--- src/rtl/onchip_mem_bist_master_if.sv ---
// rtl/onchip_mem_bist_master_if.sv - Avalon-MM s1 port bundle between the BIST master and the on-chip RAM
interface onchip_mem_bist_master_if #(
  parameter int ADDR_W = 14,
  parameter int DATA_W = 32
);
  logic [ADDR_W-1:0]   mem_address;
  logic [DATA_W/8-1:0] mem_byteenable;
  logic                mem_chipselect;
  logic                mem_write;
  logic [DATA_W-1:0]   mem_writedata;
  logic                mem_clken;
  logic [DATA_W-1:0]   mem_readdata;

  modport master (
    output mem_address, mem_byteenable, mem_chipselect, mem_write, mem_writedata, mem_clken,
    input  mem_readdata
  );

  modport slave (
    input  mem_address, mem_byteenable, mem_chipselect, mem_write, mem_writedata, mem_clken,
    output mem_readdata
  );
endinterface

--- src/rtl/onchip_mem_bist_master.sv ---
// rtl/onchip_mem_bist_master.sv - fill/check BIST master for the single-port on-chip RAM
// Optional: define ONCHIP_MEM_BIST_HALT_ON_ERR_EN to stop a check run at the first mismatch.
module onchip_mem_bist_master #(
  parameter int ADDR_W = 14,
  parameter int DATA_W = 32,
  parameter int DEPTH  = 10240,
  parameter int ERR_W  = 16
) (
  input  logic                  clk,
  input  logic                  reset_n,
  input  logic                  start,
  input  logic [1:0]            mode,
  input  logic [ADDR_W-1:0]     base_addr,
  input  logic [ADDR_W:0]       word_count,
  input  logic [DATA_W-1:0]     seed,
  output logic                  busy,
  output logic                  done,
  output logic                  pass,
  output logic [ERR_W-1:0]      err_count,
  output logic [ADDR_W-1:0]     first_err_addr,
  onchip_mem_bist_master_if.master mem
);
  typedef enum logic [2:0] {IDLE, FILL, READ, DRAIN, DONE} state_t;

  localparam logic [ADDR_W:0]   DEPTH_N = (ADDR_W+1)'(DEPTH);
  localparam logic [ADDR_W-1:0] DEPTH_A = ADDR_W'(DEPTH);
  localparam logic [ADDR_W-1:0] LAST_A  = ADDR_W'(DEPTH - 1);

  state_t              state_q, state_d;
  logic [ADDR_W:0]     n_q, cnt_q, n_clamp;
  logic [ADDR_W-1:0]   base_q, addr_q, exp_addr_q, base_mod, addr_inc;
  logic [DATA_W-1:0]   seed_q, pat_q, exp_data_q;
  logic                chk_q, cmp_valid_q, clken_q;
  logic                accept, last, mismatch;

  // A single subtraction is enough because the address space is less than twice DEPTH.
  assign n_clamp  = (word_count > DEPTH_N) ? DEPTH_N : word_count;
  assign base_mod = (base_addr >= DEPTH_A) ? base_addr - DEPTH_A : base_addr;
  assign accept   = start && (mode != 2'b00) && (n_clamp != '0);
  assign last     = (cnt_q == n_q - (ADDR_W+1)'(1));
  assign addr_inc = (addr_q == LAST_A) ? '0 : addr_q + ADDR_W'(1);
  assign mismatch = cmp_valid_q && (mem.mem_readdata != exp_data_q);

  always_ff @(posedge clk or negedge reset_n) begin
    if (!reset_n) state_q <= IDLE;
    else          state_q <= state_d;
  end

  always_comb begin
    state_d = state_q;
    case (state_q)
      IDLE:    if (start) state_d = accept ? (mode[0] ? FILL : READ) : DONE;
      FILL:    if (last) state_d = chk_q ? READ : DONE;
      READ:    if (last) state_d = DRAIN;
      DRAIN:   state_d = DONE;
      DONE:    state_d = IDLE;
      default: state_d = IDLE;
    endcase
`ifdef ONCHIP_MEM_BIST_HALT_ON_ERR_EN
    if ((state_q == READ || state_q == DRAIN) && mismatch) state_d = DONE;
`endif
  end

  always_ff @(posedge clk or negedge reset_n) begin
    if (!reset_n) begin
      n_q            <= '0;
      cnt_q          <= '0;
      base_q         <= '0;
      addr_q         <= '0;
      exp_addr_q     <= '0;
      seed_q         <= '0;
      pat_q          <= '0;
      exp_data_q     <= '0;
      chk_q          <= 1'b0;
      cmp_valid_q    <= 1'b0;
      clken_q        <= 1'b0;
      err_count      <= '0;
      first_err_addr <= '0;
      pass           <= 1'b0;
    end else begin
      clken_q     <= 1'b1;
      // Read data returns one cycle later; a halt discards whatever is still in flight.
      cmp_valid_q <= (state_q == READ) && (state_d != DONE);
      exp_data_q  <= pat_q;
      exp_addr_q  <= addr_q;

      if (state_q == IDLE && start) begin
        err_count      <= '0;
        first_err_addr <= '0;
        pass           <= ~accept;
        n_q            <= n_clamp;
        base_q         <= base_mod;
        seed_q         <= seed;
        chk_q          <= mode[1];
        cnt_q          <= '0;
        addr_q         <= base_mod;
        pat_q          <= seed;
      end else if (state_q == FILL || state_q == READ) begin
        if (last) begin
          cnt_q  <= '0;
          addr_q <= base_q;
          pat_q  <= seed_q;
        end else begin
          cnt_q  <= cnt_q + (ADDR_W+1)'(1);
          addr_q <= addr_inc;
          pat_q  <= pat_q + DATA_W'(1);
        end
      end

      if (mismatch) begin
        if (err_count != '1) err_count <= err_count + ERR_W'(1);
        if (err_count == '0) first_err_addr <= exp_addr_q;
      end

      if (state_d == DONE && state_q != IDLE && state_q != DONE)
        pass <= (err_count == '0) && !mismatch;
    end
  end

  assign busy = (state_q == FILL) || (state_q == READ) || (state_q == DRAIN);
  assign done = (state_q == DONE);

  assign mem.mem_chipselect = (state_q == FILL) || (state_q == READ);
  assign mem.mem_write      = (state_q == FILL);
  assign mem.mem_address    = mem.mem_chipselect ? addr_q : '0;
  assign mem.mem_byteenable = mem.mem_chipselect ? '1 : '0;
  assign mem.mem_writedata  = mem.mem_write ? pat_q : '0;
  assign mem.mem_clken      = clken_q;
endmodule

--- src/flat_wrapper.sv ---
// flat-port wrapper written by rule: the top's interface ports become plain ports
module onchip_mem_bist_master_flat 
#(
  parameter int ADDR_W = 14,
  parameter int DATA_W = 32,
  parameter int DEPTH  = 10240,
  parameter int ERR_W  = 16
)
  (clk, reset_n, start, mode, base_addr, word_count, seed, busy, done, pass, err_count, first_err_addr, mem_mem_address, mem_mem_byteenable, mem_mem_chipselect, mem_mem_write, mem_mem_writedata, mem_mem_clken, mem_mem_readdata);
  onchip_mem_bist_master_if #(.ADDR_W(ADDR_W), .DATA_W(DATA_W)) mem_i ();
  input  logic clk;
  input  logic reset_n;
  input  logic start;
  input  logic [1:0] mode;
  input  logic [ADDR_W-1:0] base_addr;
  input  logic [ADDR_W:0] word_count;
  input  logic [DATA_W-1:0] seed;
  output logic busy;
  output logic done;
  output logic pass;
  output logic [ERR_W-1:0] err_count;
  output logic [ADDR_W-1:0] first_err_addr;
  output wire logic [$bits(mem_i.mem_address)-1:0] mem_mem_address;
  output wire logic [$bits(mem_i.mem_byteenable)-1:0] mem_mem_byteenable;
  output wire logic [$bits(mem_i.mem_chipselect)-1:0] mem_mem_chipselect;
  output wire logic [$bits(mem_i.mem_write)-1:0] mem_mem_write;
  output wire logic [$bits(mem_i.mem_writedata)-1:0] mem_mem_writedata;
  output wire logic [$bits(mem_i.mem_clken)-1:0] mem_mem_clken;
  input wire logic [$bits(mem_i.mem_readdata)-1:0] mem_mem_readdata;
  assign mem_mem_address = mem_i.mem_address;
  assign mem_mem_byteenable = mem_i.mem_byteenable;
  assign mem_mem_chipselect = mem_i.mem_chipselect;
  assign mem_mem_write = mem_i.mem_write;
  assign mem_mem_writedata = mem_i.mem_writedata;
  assign mem_mem_clken = mem_i.mem_clken;
  assign mem_i.mem_readdata = mem_mem_readdata;
  onchip_mem_bist_master #(.ADDR_W(ADDR_W), .DATA_W(DATA_W), .DEPTH(DEPTH), .ERR_W(ERR_W)) u_core (.clk(clk), .reset_n(reset_n), .start(start), .mode(mode), .base_addr(base_addr), .word_count(word_count), .seed(seed), .busy(busy), .done(done), .pass(pass), .err_count(err_count), .first_err_addr(first_err_addr), .mem(mem_i));
endmodule
--- config.mk ---
export PLATFORM = ihp-sg13g2
export DESIGN_NAME = onchip_mem_bist_master_flat
export DESIGN_NICKNAME = d
export VERILOG_FILES = /design/src/rtl/onchip_mem_bist_master_if.sv /design/src/rtl/onchip_mem_bist_master.sv /design/src/flat_wrapper.sv
export SDC_FILE = /design/constraint.sdc
export NUM_CORES = 1
export LEC_CHECK = 0
export ABC_CLOCK_PERIOD_IN_PS = 3100
export BUFFER_PORTS_ARGS = -buffer_cell sg13g2_buf_2
export CAP_MARGIN = 20
export CORE_ASPECT_RATIO = 0.75
export CORE_MARGIN = 20
export CORE_UTILIZATION = 55
export DETAILED_ROUTE_END_ITERATION = 8
export PLACE_DENSITY = 0.9
export SYNTH_ARGS = -nofsm -noshare
export SYNTH_HDL_FRONTEND = slang
export SYNTH_SLANG_ARGS = --single-unit
--- constraint.sdc ---
create_clock -name clk -period 3.1 [get_ports clk]
set_input_delay 0.31 -clock clk [delete_from_list [all_inputs] [get_ports clk]]
set_output_delay 0.31 -clock clk [all_outputs]
set_load 0.02 [all_outputs]
==> results.cfg, run 1 <==
[run_status]
outcome = complete, no violations

[clock_tree]
ctsResizeCount = 0
clockBufferDepth = 3
path_clk_slew_ns = 0.03
cts_inserted_buffers = 31
cts_setup_buffers = 0
clock-sinks = 204
htree_levels = 2
clkLatencyLatePin_ns = 0.30
postCtsHoldBufs = 0
cts_tree = done
clockRootBuffer = buf_8

[timing]
finalCritPeriodShare_pct = 78.25
slew-limit-headroom_pct = 79.75
fin_crit_ns = 2.426
setup_violations = 0
report.final.slew_viol_count = 0
finalClockSkew_ns = 0.006351
worst_pin_slew_ns = 0.5078
finalHoldViolations = 0
rsz0062_at_grt = false
fin_ws_ns = 0.6742
fmax_mhz = 412.2
drv_fanout = 0
tns_ns = 0

[routing]
antenna_left = 0
wirelength_metal2_um = 21290
drt_iter0_markers = 550
maxUsedRoutingLayer = Metal5
dr_wl_metal4_um = 1905
drc = 0
vias_per_cell = 6.653
wl_metal3_um = 19440
drt_pre_antenna_iters = 5
wl_um = 42640
vias = 9001
post_drt_wl_per_cell_um = 31.52

[global_route]
grt_max_degree = 9
grt_overflow = 0
grt_pass1_wl_um = 65740
grt_usage_pct = 10.65
grt_pass1_vias = 9180
antenna_found_initial = 0

[placement]
io_buffer_count = 183
place.gp.congestion = 0.5704
dp_hpwl_um = 33480
pre_cts_ws_ns = 0.7455

[power_and_ir_drop]
p_leak_nw = 905.1
peakVddDrop_uv = 12700
p_per_area_mw_per_mm2 = 499.3

[finish]
final_net_count = 1450
syn2layout_area_growth_pct = 15.87
post-route-util_pct = 65.09
n_antenna_cell = 0
mostFrequentLayoutCells = dfrbpq_1, buf_2, buf_1
final_common_cell = dfrbpq_1
drive_gt1_share_pct = 17.00
fillCellCount = 1599

[floorplan]
chipWidth_um = 255.6
dieHeight_um = 201.7
start_util_pct = 56.18
fp.dieArea_mm2 = 0.05156
num_rows = 42
n_tap_cell = 0
ios = 184
core_area_mm2 = 0.03414

[critical_path]
r2r_slack_ns = 0.67
reg2reg_depth = 11
critPathCapture = u_core.pat_q[15]$_DFFE_PN0P_
worst_ep_arrival_time_ns = 2.59
crit_start = u_core.n_q[0]$_DFFE_PN0P_
reg2reg_to = u_core.pat_q[15]$_DFFE_PN0P_
end_kind = flip-flop
crit_type = flip-flop to flip-flop
r2r-start = u_core.n_q[0]$_DFFE_PN0P_
cp.required_ns = 3.27
startpoint_type = flip-flop
cp_max_fo = 8

[yosys]
synth_top_cell_area_share_pct = 52.11
synth_area_leaders = dfrbpq_1, xor2_1, o21ai_1
ys.flop_type = dfrbpq_1
synth.distinct_cells = 36
synth_area_per_cell_um2 = 17.23
synth_top_area_cell = dfrbpq_1
syn_area_mm2 = 0.01918
syn_nets = 1211
yosys_warnings = 1
ys_ff_latch = 204
netlist_instances = 1113
seq_area_frac_synth_pct = 52.11

[hold_path]
hp-start = seed[17]
min_path_type = input port to flip-flop

[run]
drv_cap = 0
## cells by family (layout without fill, tap and decap cells)
group,count (synthesis),after routing,share of synthesized area [%]
compound gates,243,243,12.47
xor+xnor,94,94,7.115
buf+inv,156,396,6.330
flops,204,204,52.11
mux,46,46,4.352
other cells,1,1,0.03785
simple gates,369,369,17.58
## layer usage
metal | vias up | track usage (%)
Metal3 | 326 | 17.41
Metal1 | 4471 | -
Metal4 | 4 | 0.4669
Metal2 | 4200 | 25.60
Metal5 | - | 0
## through the flow
stage,cells,hold WS [ns],power [mW],area (um^2)
3_5_place_dp,1319,0.2371,8.886,20820
3_3_place_gp,1319,0.2336,8.735,20820
4_1_cts,1353,0.1635,11.09,22220
2_1_floorplan,1113,0.1911,7.770,19180
5_1_grt,1353,0.1671,11.59,22220
6_report,1353,0.1858,11.10,22220
## synth_stat cells, drive strengths merged, types with 6 or more instances
master	n
nor3	26
nor4	20
a21o	6
xor2	64
nand2	77
and2	56
a21oi	94
mux2	46
and4	8
a221oi	14
nor2	48
xnor2	30
nand3b	9
nand2b	25
nand4	30
a22oi	35
o21ai	94
dfrbpq	204
nand3	43
nor2b	11
inv	59
buf	97
## worst max-delay path, stage by stage, from the launching register on
cell,delay [ns]
dfrbpq_1,0.22
nor4_2,0.25
and4_1,0.27
nand4_1,0.21
a221oi_1,0.27
buf_1,0.24
buf_1,0.19
buf_1,0.18
buf_1,0.19
a21oi_1,0.10
a21oi_1,0.09
a21oi_1,0.08
## power breakdown
group	internal, mW	switching [mW]
Sequential	5.06	0.609
Clock	1.42	0.760
Combinational	1.38	1.86
## worst min-delay path by stage
| stage | to | slack [ns] | cells past startpoint |
|---|---|---|---|
| after detailed placement | u_core.exp_addr_q[7]$_DFF_PN0_ | 0.24 | 0 |
| after global routing | u_core.seed_q[17]$_DFFE_PN0P_ | 0.17 | 3 |
| after global placement | u_core.exp_addr_q[7]$_DFF_PN0_ | 0.23 | 0 |
| final | u_core.seed_q[17]$_DFFE_PN0P_ | 0.19 | 3 |
| after CTS | u_core.seed_q[17]$_DFFE_PN0P_ | 0.16 | 3 |
| after floorplan | u_core.exp_addr_q[0]$_DFF_PN0_ | 0.19 | 0 |
## area by class of cell
type | count | area [um^2] | area share, %
flip-flops and latches | 204 | 9994 | 44.97
multi-input cells | 752 | 7963 | 35.84
repair buffers | 303 | 2535 | 11.41
clock buffers | 33 | 1388 | 6.246
inverters | 59 | 323.0 | 1.453
clock inverters | 1 | 10.89 | 0.04899
tie cells | 1 | 7.258 | 0.03266
## registers in the layout, summed over array words and instances (netlist names), 3 cells and up
name / flops
u_core.exp_data_q: 32
u_core.pat_q: 32
u_core.seed_q: 32
u_core.err_count: 16
u_core.cnt_q: 15
u_core.addr_q: 14
u_core.base_q: 14
u_core.exp_addr_q: 14
u_core.first_err_addr: 14
u_core.n_q: 14
u_core.state_q: 3
(Power assumes the default switching activity.)
==> inputs of run 2 (changes only) <==
ABC_AREA = 1   (was unset)
ABC_CLOCK_PERIOD_IN_PS = 2200   (was 3100)
CORE_UTILIZATION = 51   (was 55)
PLACE_DENSITY = 0.88   (was 0.9)
clock period = 2.2 ns   (was 3.1 ns; I/O delays follow)
==> run 2 against run 1 <==
  * Combinational power rose by 72%
  * Global-route usage fell by 0.42 points
  * The flow now finishes with violations (negative setup slack)
  * Clock power rose by 41%
  * Hold slack got worse by 0.091 ns
  * Cell area rose by 6.8%
  * Critical endpoint is now u_core.pat_q[25]$_DFFE_PN0P_
  * Die area rose by 5.6%
  * Synthesized cell count rose by 13%
  * Cell count rose by 18%
  * Setup slack got worse by 0.84 ns
  * Largest cell class unchanged
==> results.cfg, run 2 <==
[run_status]
outcome = finished with violations
violations = negative setup slack

[timing]
slew-limit-headroom_pct = 86.80
finalCritPeriodShare_pct = 107.7
fmax_mhz = 421.9
fin_crit_ns = 2.370
setup_violations = 15
worst_pin_slew_ns = 0.3309
fin_ws_ns = -0.1700
tns_ns = -1.110
finalHoldViolations = 0
whs_ns = 0.09504
report.final.slew_viol_count = 0
rsz0062_at_grt = true
finalClockSkew_ns = 0.01870
drv_fanout = 0

[yosys]
yosysMostFrequentCell = dfrbpq_1
syn_nets = 1352
ys_top_cells_by_count = dfrbpq_1, inv_1, nand2_1
synth.distinct_cells = 34
ys_ff_latch = 204
ys.flop_type = dfrbpq_1
synth_area_leaders = dfrbpq_1, o21ai_1, nand2_1
syn_area_mm2 = 0.01899
netlist_instances = 1254
yosys_warnings = 1
synth_top_cell_area_share_pct = 52.63
seq_area_frac_synth_pct = 52.63
synth_area_per_cell_um2 = 15.14
synth_top_area_cell = dfrbpq_1

[floorplan]
chipWidth_um = 262.8
start_util_pct = 52.57
num_rows = 43
ios = 184
n_tap_cell = 0
fp.dieArea_mm2 = 0.05443
core_area_mm2 = 0.03612
dieHeight_um = 207.1

[clock_tree]
htree_levels = 2
clock-sinks = 204
cts_inserted_buffers = 31
clockBufferDepth = 3
cts_tree = done
clkLatencyLatePin_ns = 0.31
path_clk_slew_ns = 0.03
clockRootBuffer = buf_8

[power_and_ir_drop]
switching_share_pct = 31.48
clkPwrFrac_pct = 18.7
p_leak_nw = 950.3
power_frac_seq_pct = 47.5
intPower_mw = 11.31
peakVddDrop_uv = 20760
p_comb_share_pct = 33.8
p_sw_mw = 5.196
p_per_area_mw_per_mm2 = 695.6

[finish]
final_net_count = 1688
drive_gt1_share_pct = 20.43
largest_registers = u_core.exp_data_q: 32 flops, u_core.pat_q: 32 flops, u_core.seed_q: 32 flops
mostFrequentLayoutCells = buf_2, dfrbpq_1, inv_1
syn2layout_area_growth_pct = 24.95
n_antenna_cell = 0
final_common_cell = buf_2

[global_route]
grt_overflow = 0
grt_pass1_wl_um = 65690
grt_pass1_vias = 9649
grt_usage_pct = 10.23
antenna_found_initial = 0
grt_max_degree = 9

[routing]
wl_um = 45250
maxUsedRoutingLayer = Metal5
drc = 0
drt_iter0_markers = 647
drt_pre_antenna_iters = 4
wl_metal3_um = 19860
post_drt_wl_per_cell_um = 28.44
wirelength_metal2_um = 22980
vias = 9850
antenna_left = 0
vias_per_cell = 6.191
dr_wl_metal4_um = 2407

[critical_path]
cp_slowest_cell = nand3_1
startpoint_type = flip-flop
crit_path_cell_trace = nand2_2, nor3_2, nand4_1, nor3_2, nand4_1, buf_2, nor3_2, nand4_1, nor3_2, nand3_1, nor3_2, buf_2, inv_2, nand2_2, nand3_1, nand3_1, nand3_1
cpMostUsedCell = nor3_2
cp.required_ns = 2.36
worst_ep_arrival_time_ns = 2.53
end_kind = flip-flop
crit_type = flip-flop to flip-flop
cp_max_fo = 4
max_stage_delay_ns = 0.21

[placement]
io_buffer_count = 183
dp_hpwl_um = 34240
place.gp.congestion = 0.5364

[run]
drv_cap = 0

[hold_path]
min_path_type = input port to flip-flop
-- run 2: final cells by class --
cell class              instances  area (um^2)
multi-input cells             799         7631
clock inverters                 1        10.89
repair buffers                366         3625
inverters                     187         1058
tie cells                       1        7.258
flip-flops and latches        204        10010
clock buffers                  33         1388
fillers                      1754        12400
-- run 2: kinds of logic (layout without fill, tap and decap cells) --
| kind of cell | Yosys count | in the layout | synth area share, % |
|---|---|---|---|
| compound gates | 276 | 276 | 13.89 |
| flops | 204 | 204 | 52.63 |
| mux | 5 | 5 | 0.4778 |
| other cells | 1 | 1 | 0.03822 |
| simple gates | 450 | 450 | 19.62 |
| xor+xnor | 68 | 68 | 5.198 |
| buf+inv | 250 | 587 | 8.151 |
-- run 2: stage by stage --
step	utilization [%]	area [um^2]	setup slack (ns)	power, mW	std cells
after floorplan	-	18990	0.03021	11.09	1254
after global placement	58.91	21280	0.09784	12.74	1523
after detailed placement	58.91	21280	-0.03056	12.95	1523
after CTS	62.95	22740	-0.009461	16.10	1561
after global routing	65.68	23730	-0.3353	17.27	1591
final	65.68	23730	-0.1700	16.51	1591
-- run 2: worst paths after layout --
| kind | start | endpoint | slack (ns) | cells after the start |
|---|---|---|---|---|
| max in group asynchronous | reset_n | u_core.err_count[14]$_DFF_PN0_ | 1.27 | 4 |
| min in group asynchronous | reset_n | u_core.exp_addr_q[9]$_DFF_PN0_ | 0.36 | 2 |
| worst max-delay path | u_core.pat_q[1]$_DFFE_PN0P_ | u_core.pat_q[25]$_DFFE_PN0P_ | -0.17 | 17 |
| worst min-delay path | seed[28] | u_core.seed_q[28]$_DFFE_PN0P_ | 0.1 | 3 |
| worst max register to register | u_core.pat_q[1]$_DFFE_PN0P_ | u_core.pat_q[25]$_DFFE_PN0P_ | -0.17 | 17 |
| worst min register to register | u_core.addr_q[6]$_DFFE_PN0P_ | u_core.exp_addr_q[6]$_DFF_PN0_ | 0.22 | 0 |
-- run 2: worst max-delay path: cells and delay by family, from the launching register on --
kind,cells,cell delay (ns)
AND/OR/NAND/NOR,14,1.75
buffers and inverters,3,0.29
flip-flops,1,0.20
-- run 2: per-layer routing --
layer	global-route usage, %	up-vias
Metal1	-	4936
Metal2	25.19	4527
Metal3	16.65	385
Metal4	0.06483	2
Metal5	0	-
-- run 2: timing repair --
item | 4_1_cts | 5_1_grt
hold buffers | 0 | 0
pin swaps | 6 | 66
gates resized for setup | 10 | 108
endpoints found under the setup margin | 21 | 79
setup buffers | 4 | 30
-- run 2: power by group through the flow --
stage | clock network [mW] | logic [mW] | registers (mW)
after CTS | 3.09 | 5.19 | 7.82
after detailed placement | 0 | 5.11 | 7.84
final | 3.09 | 5.57 | 7.85
after floorplan | 0 | 3.39 | 7.70
after global routing | 3.22 | 6.10 | 7.95
after global placement | 0 | 4.92 | 7.81
==> inputs of run 3 (changes only) <==
SKIP_CTS_REPAIR_TIMING = 1   (was unset)
==> run 3 against run 2 <==
  * The run still ends with negative setup slack unresolved
  * Power shrank 0.21%
  * Register-to-register slack gained 0.14 ns
  * Sequential power is essentially flat
  * Clock power is essentially flat
  * Sequential cell count is the same
  * Combinational power is essentially flat
  * Via count grew 0.14%
  * Global-route usage is essentially flat
  * Cell area shrank 0.29%
  * Die area is the same
  * Largest power group unchanged
==> results.cfg, run 3 (same netlist as run 2, synthesis figures left out) <==
[power_and_ir_drop]
peakVddDrop_uv = 20790
p_comb_share_pct = 33.8
clkPwrFrac_pct = 18.7
p_leak_nw = 954.4
p_per_area_mw_per_mm2 = 696.2
switching_share_pct = 31.46
power_frac_seq_pct = 47.6
intPower_mw = 11.29
p_sw_mw = 5.182

[hold_path]
min_path_type = input port to flip-flop

[clock_tree]
cts_inserted_buffers = 31
clkLatencyLatePin_ns = 0.30
htree_levels = 2
path_clk_slew_ns = 0.03
cts_tree = done
clockRootBuffer = buf_8
clockBufferDepth = 3
clock-sinks = 204

[placement]
postPlaceCellArea_mm2 = 0.02128
io_buffer_count = 183
dp_hpwl_um = 34240
place.gp.congestion = 0.5364
pre_cts_ws_ns = -0.03056

[timing]
fin_crit_ns = 2.226
worst_pin_slew_ns = 0.3204
rsz0062_at_grt = true
finalClockSkew_ns = 0.01642
fmax_mhz = 449.2
fin_ws_ns = -0.02640
drv_fanout = 0
slew-limit-headroom_pct = 87.22
finalCritPeriodShare_pct = 101.2
finalHoldViolations = 0
report.final.slew_viol_count = 0
setup_violations = 4

[floorplan]
ios = 184
start_util_pct = 52.57
chipWidth_um = 262.8
num_rows = 43
dieHeight_um = 207.1
core_area_mm2 = 0.03612
fp.dieArea_mm2 = 0.05443
n_tap_cell = 0

[finish]
largest_registers = u_core.exp_data_q: 32 flops, u_core.pat_q: 32 flops, u_core.seed_q: 32 flops
n_antenna_cell = 0
final_common_cell = buf_2
drive_gt1_share_pct = 21.77
mostFrequentLayoutCells = buf_2, dfrbpq_1, inv_1
final_net_count = 1682
syn2layout_area_growth_pct = 24.58
finalInstanceArea_mm2 = 0.02366
post-route-util_pct = 65.49

[routing]
drt_iter0_markers = 587
drt_pre_antenna_iters = 5
post_drt_wl_per_cell_um = 28.39
antenna_left = 0
wl_um = 44990
vias = 9864
drc = 0
vias_per_cell = 6.223

[global_route]
antenna_found_initial = 0
grt_overflow = 0
grt_pass1_vias = 9628
grt_pass1_wl_um = 65560
grt_usage_pct = 10.22
grt_max_degree = 9

[critical_path]
r2r_slack_ns = -0.03
startpoint_type = flip-flop
cp.required_ns = 2.39
worst_ep_arrival_time_ns = 2.41
crit_path_cell_trace = nand2_2, nor3_2, nand4_1, nor3_2, nand4_1, buf_2, nor3_2, nand4_1, nor3_2, buf_2, nand2_2, nor2_2, nand2b_2, nor2_2, a21oi_1, o21ai_1, nand2_1, nand2_1
crit_type = flip-flop to flip-flop
cp_slowest_cell = dfrbpq_2
path_buf_inv = 2
crit_family = simple AND/OR/NAND/NOR gates
cp_max_fo = 5
max_stage_delay_ns = 0.19
end_kind = flip-flop
cpMostUsedCell = nor3_2

[run_status]
violations = negative setup slack
outcome = finished with violations

[run]
drv_cap = 0
run 3: cell count changes in the layout (fill, tap and decap cells not counted), sizes merged:
| cell | before | now |
|---|---|---|
| buf | 399 | 393 |
run 3: cell type report:
type / count / area, um^2
Clock inverter: 1 / 10.89
Fill cell: 1754 / 12460
Inverter: 187 / 1034
Clock buffer: 33 / 1388
Multi-Input combinational cell: 799 / 7746
Sequential cell: 204 / 10010
Tie cell: 1 / 7.258
Timing Repair Buffer: 360 / 3466
run 3: worst paths after layout:
check	startpoint	endpoint	cells past startpoint
setup / recovery	u_core.pat_q[0]$_DFFE_PN0P_	u_core.pat_q[26]$_DFFE_PN0P_	18
hold / removal	word_count[4]	u_core.n_q[4]$_DFFE_PN0P_	3
setup reg to reg	u_core.pat_q[0]$_DFFE_PN0P_	u_core.pat_q[26]$_DFFE_PN0P_	18
hold reg to reg	u_core.addr_q[6]$_DFFE_PN0P_	u_core.exp_addr_q[6]$_DFF_PN0_	0
max in group asynchronous	reset_n	u_core.err_count[14]$_DFF_PN0_	4
min in group asynchronous	reset_n	u_core.exp_addr_q[9]$_DFF_PN0_	2
run 3: power groups by stage:
stage / combinational (mW) / sequential [mW] / clock [mW]
floorplan: 3.39 / 7.70 / 0
global placement: 4.92 / 7.81 / 0
detailed placement: 5.11 / 7.84 / 0
CTS: 5.19 / 7.82 / 3.09
global route: 6.09 / 7.94 / 3.21
finish: 5.56 / 7.84 / 3.08
run 3: per-layer routing:
metal | part of all wire, % | wire, um | global-route usage (%) | up-vias
Metal5 | 0.069 | 31 | 0 | -
Metal4 | 4.6 | 2065 | 0.06483 | 4
Metal3 | 44 | 19920 | 16.61 | 393
Metal2 | 51 | 22980 | 25.16 | 4540
Metal1 | - | - | - | 4927
run 3: per-stage QoR:
stage	TNS [ns]	hold WS, ns	power, mW	std cells
after floorplan	0	0.1911	11.09	1254
after global placement	0	0.2072	12.74	1523
after detailed placement	-0.08618	0.2105	12.95	1523
after CTS	-0.5768	0.08124	16.09	1557
after global routing	-6.227	0.07986	17.25	1585
final	-0.06548	0.09644	16.47	1585
run 3: worst min-delay path, delay by kind of cell:
family | cells | cell delay (ns)
compound gates | 1 | 0.04
buf+inv | 1 | 0.06
simple gates | 1 | 0.04
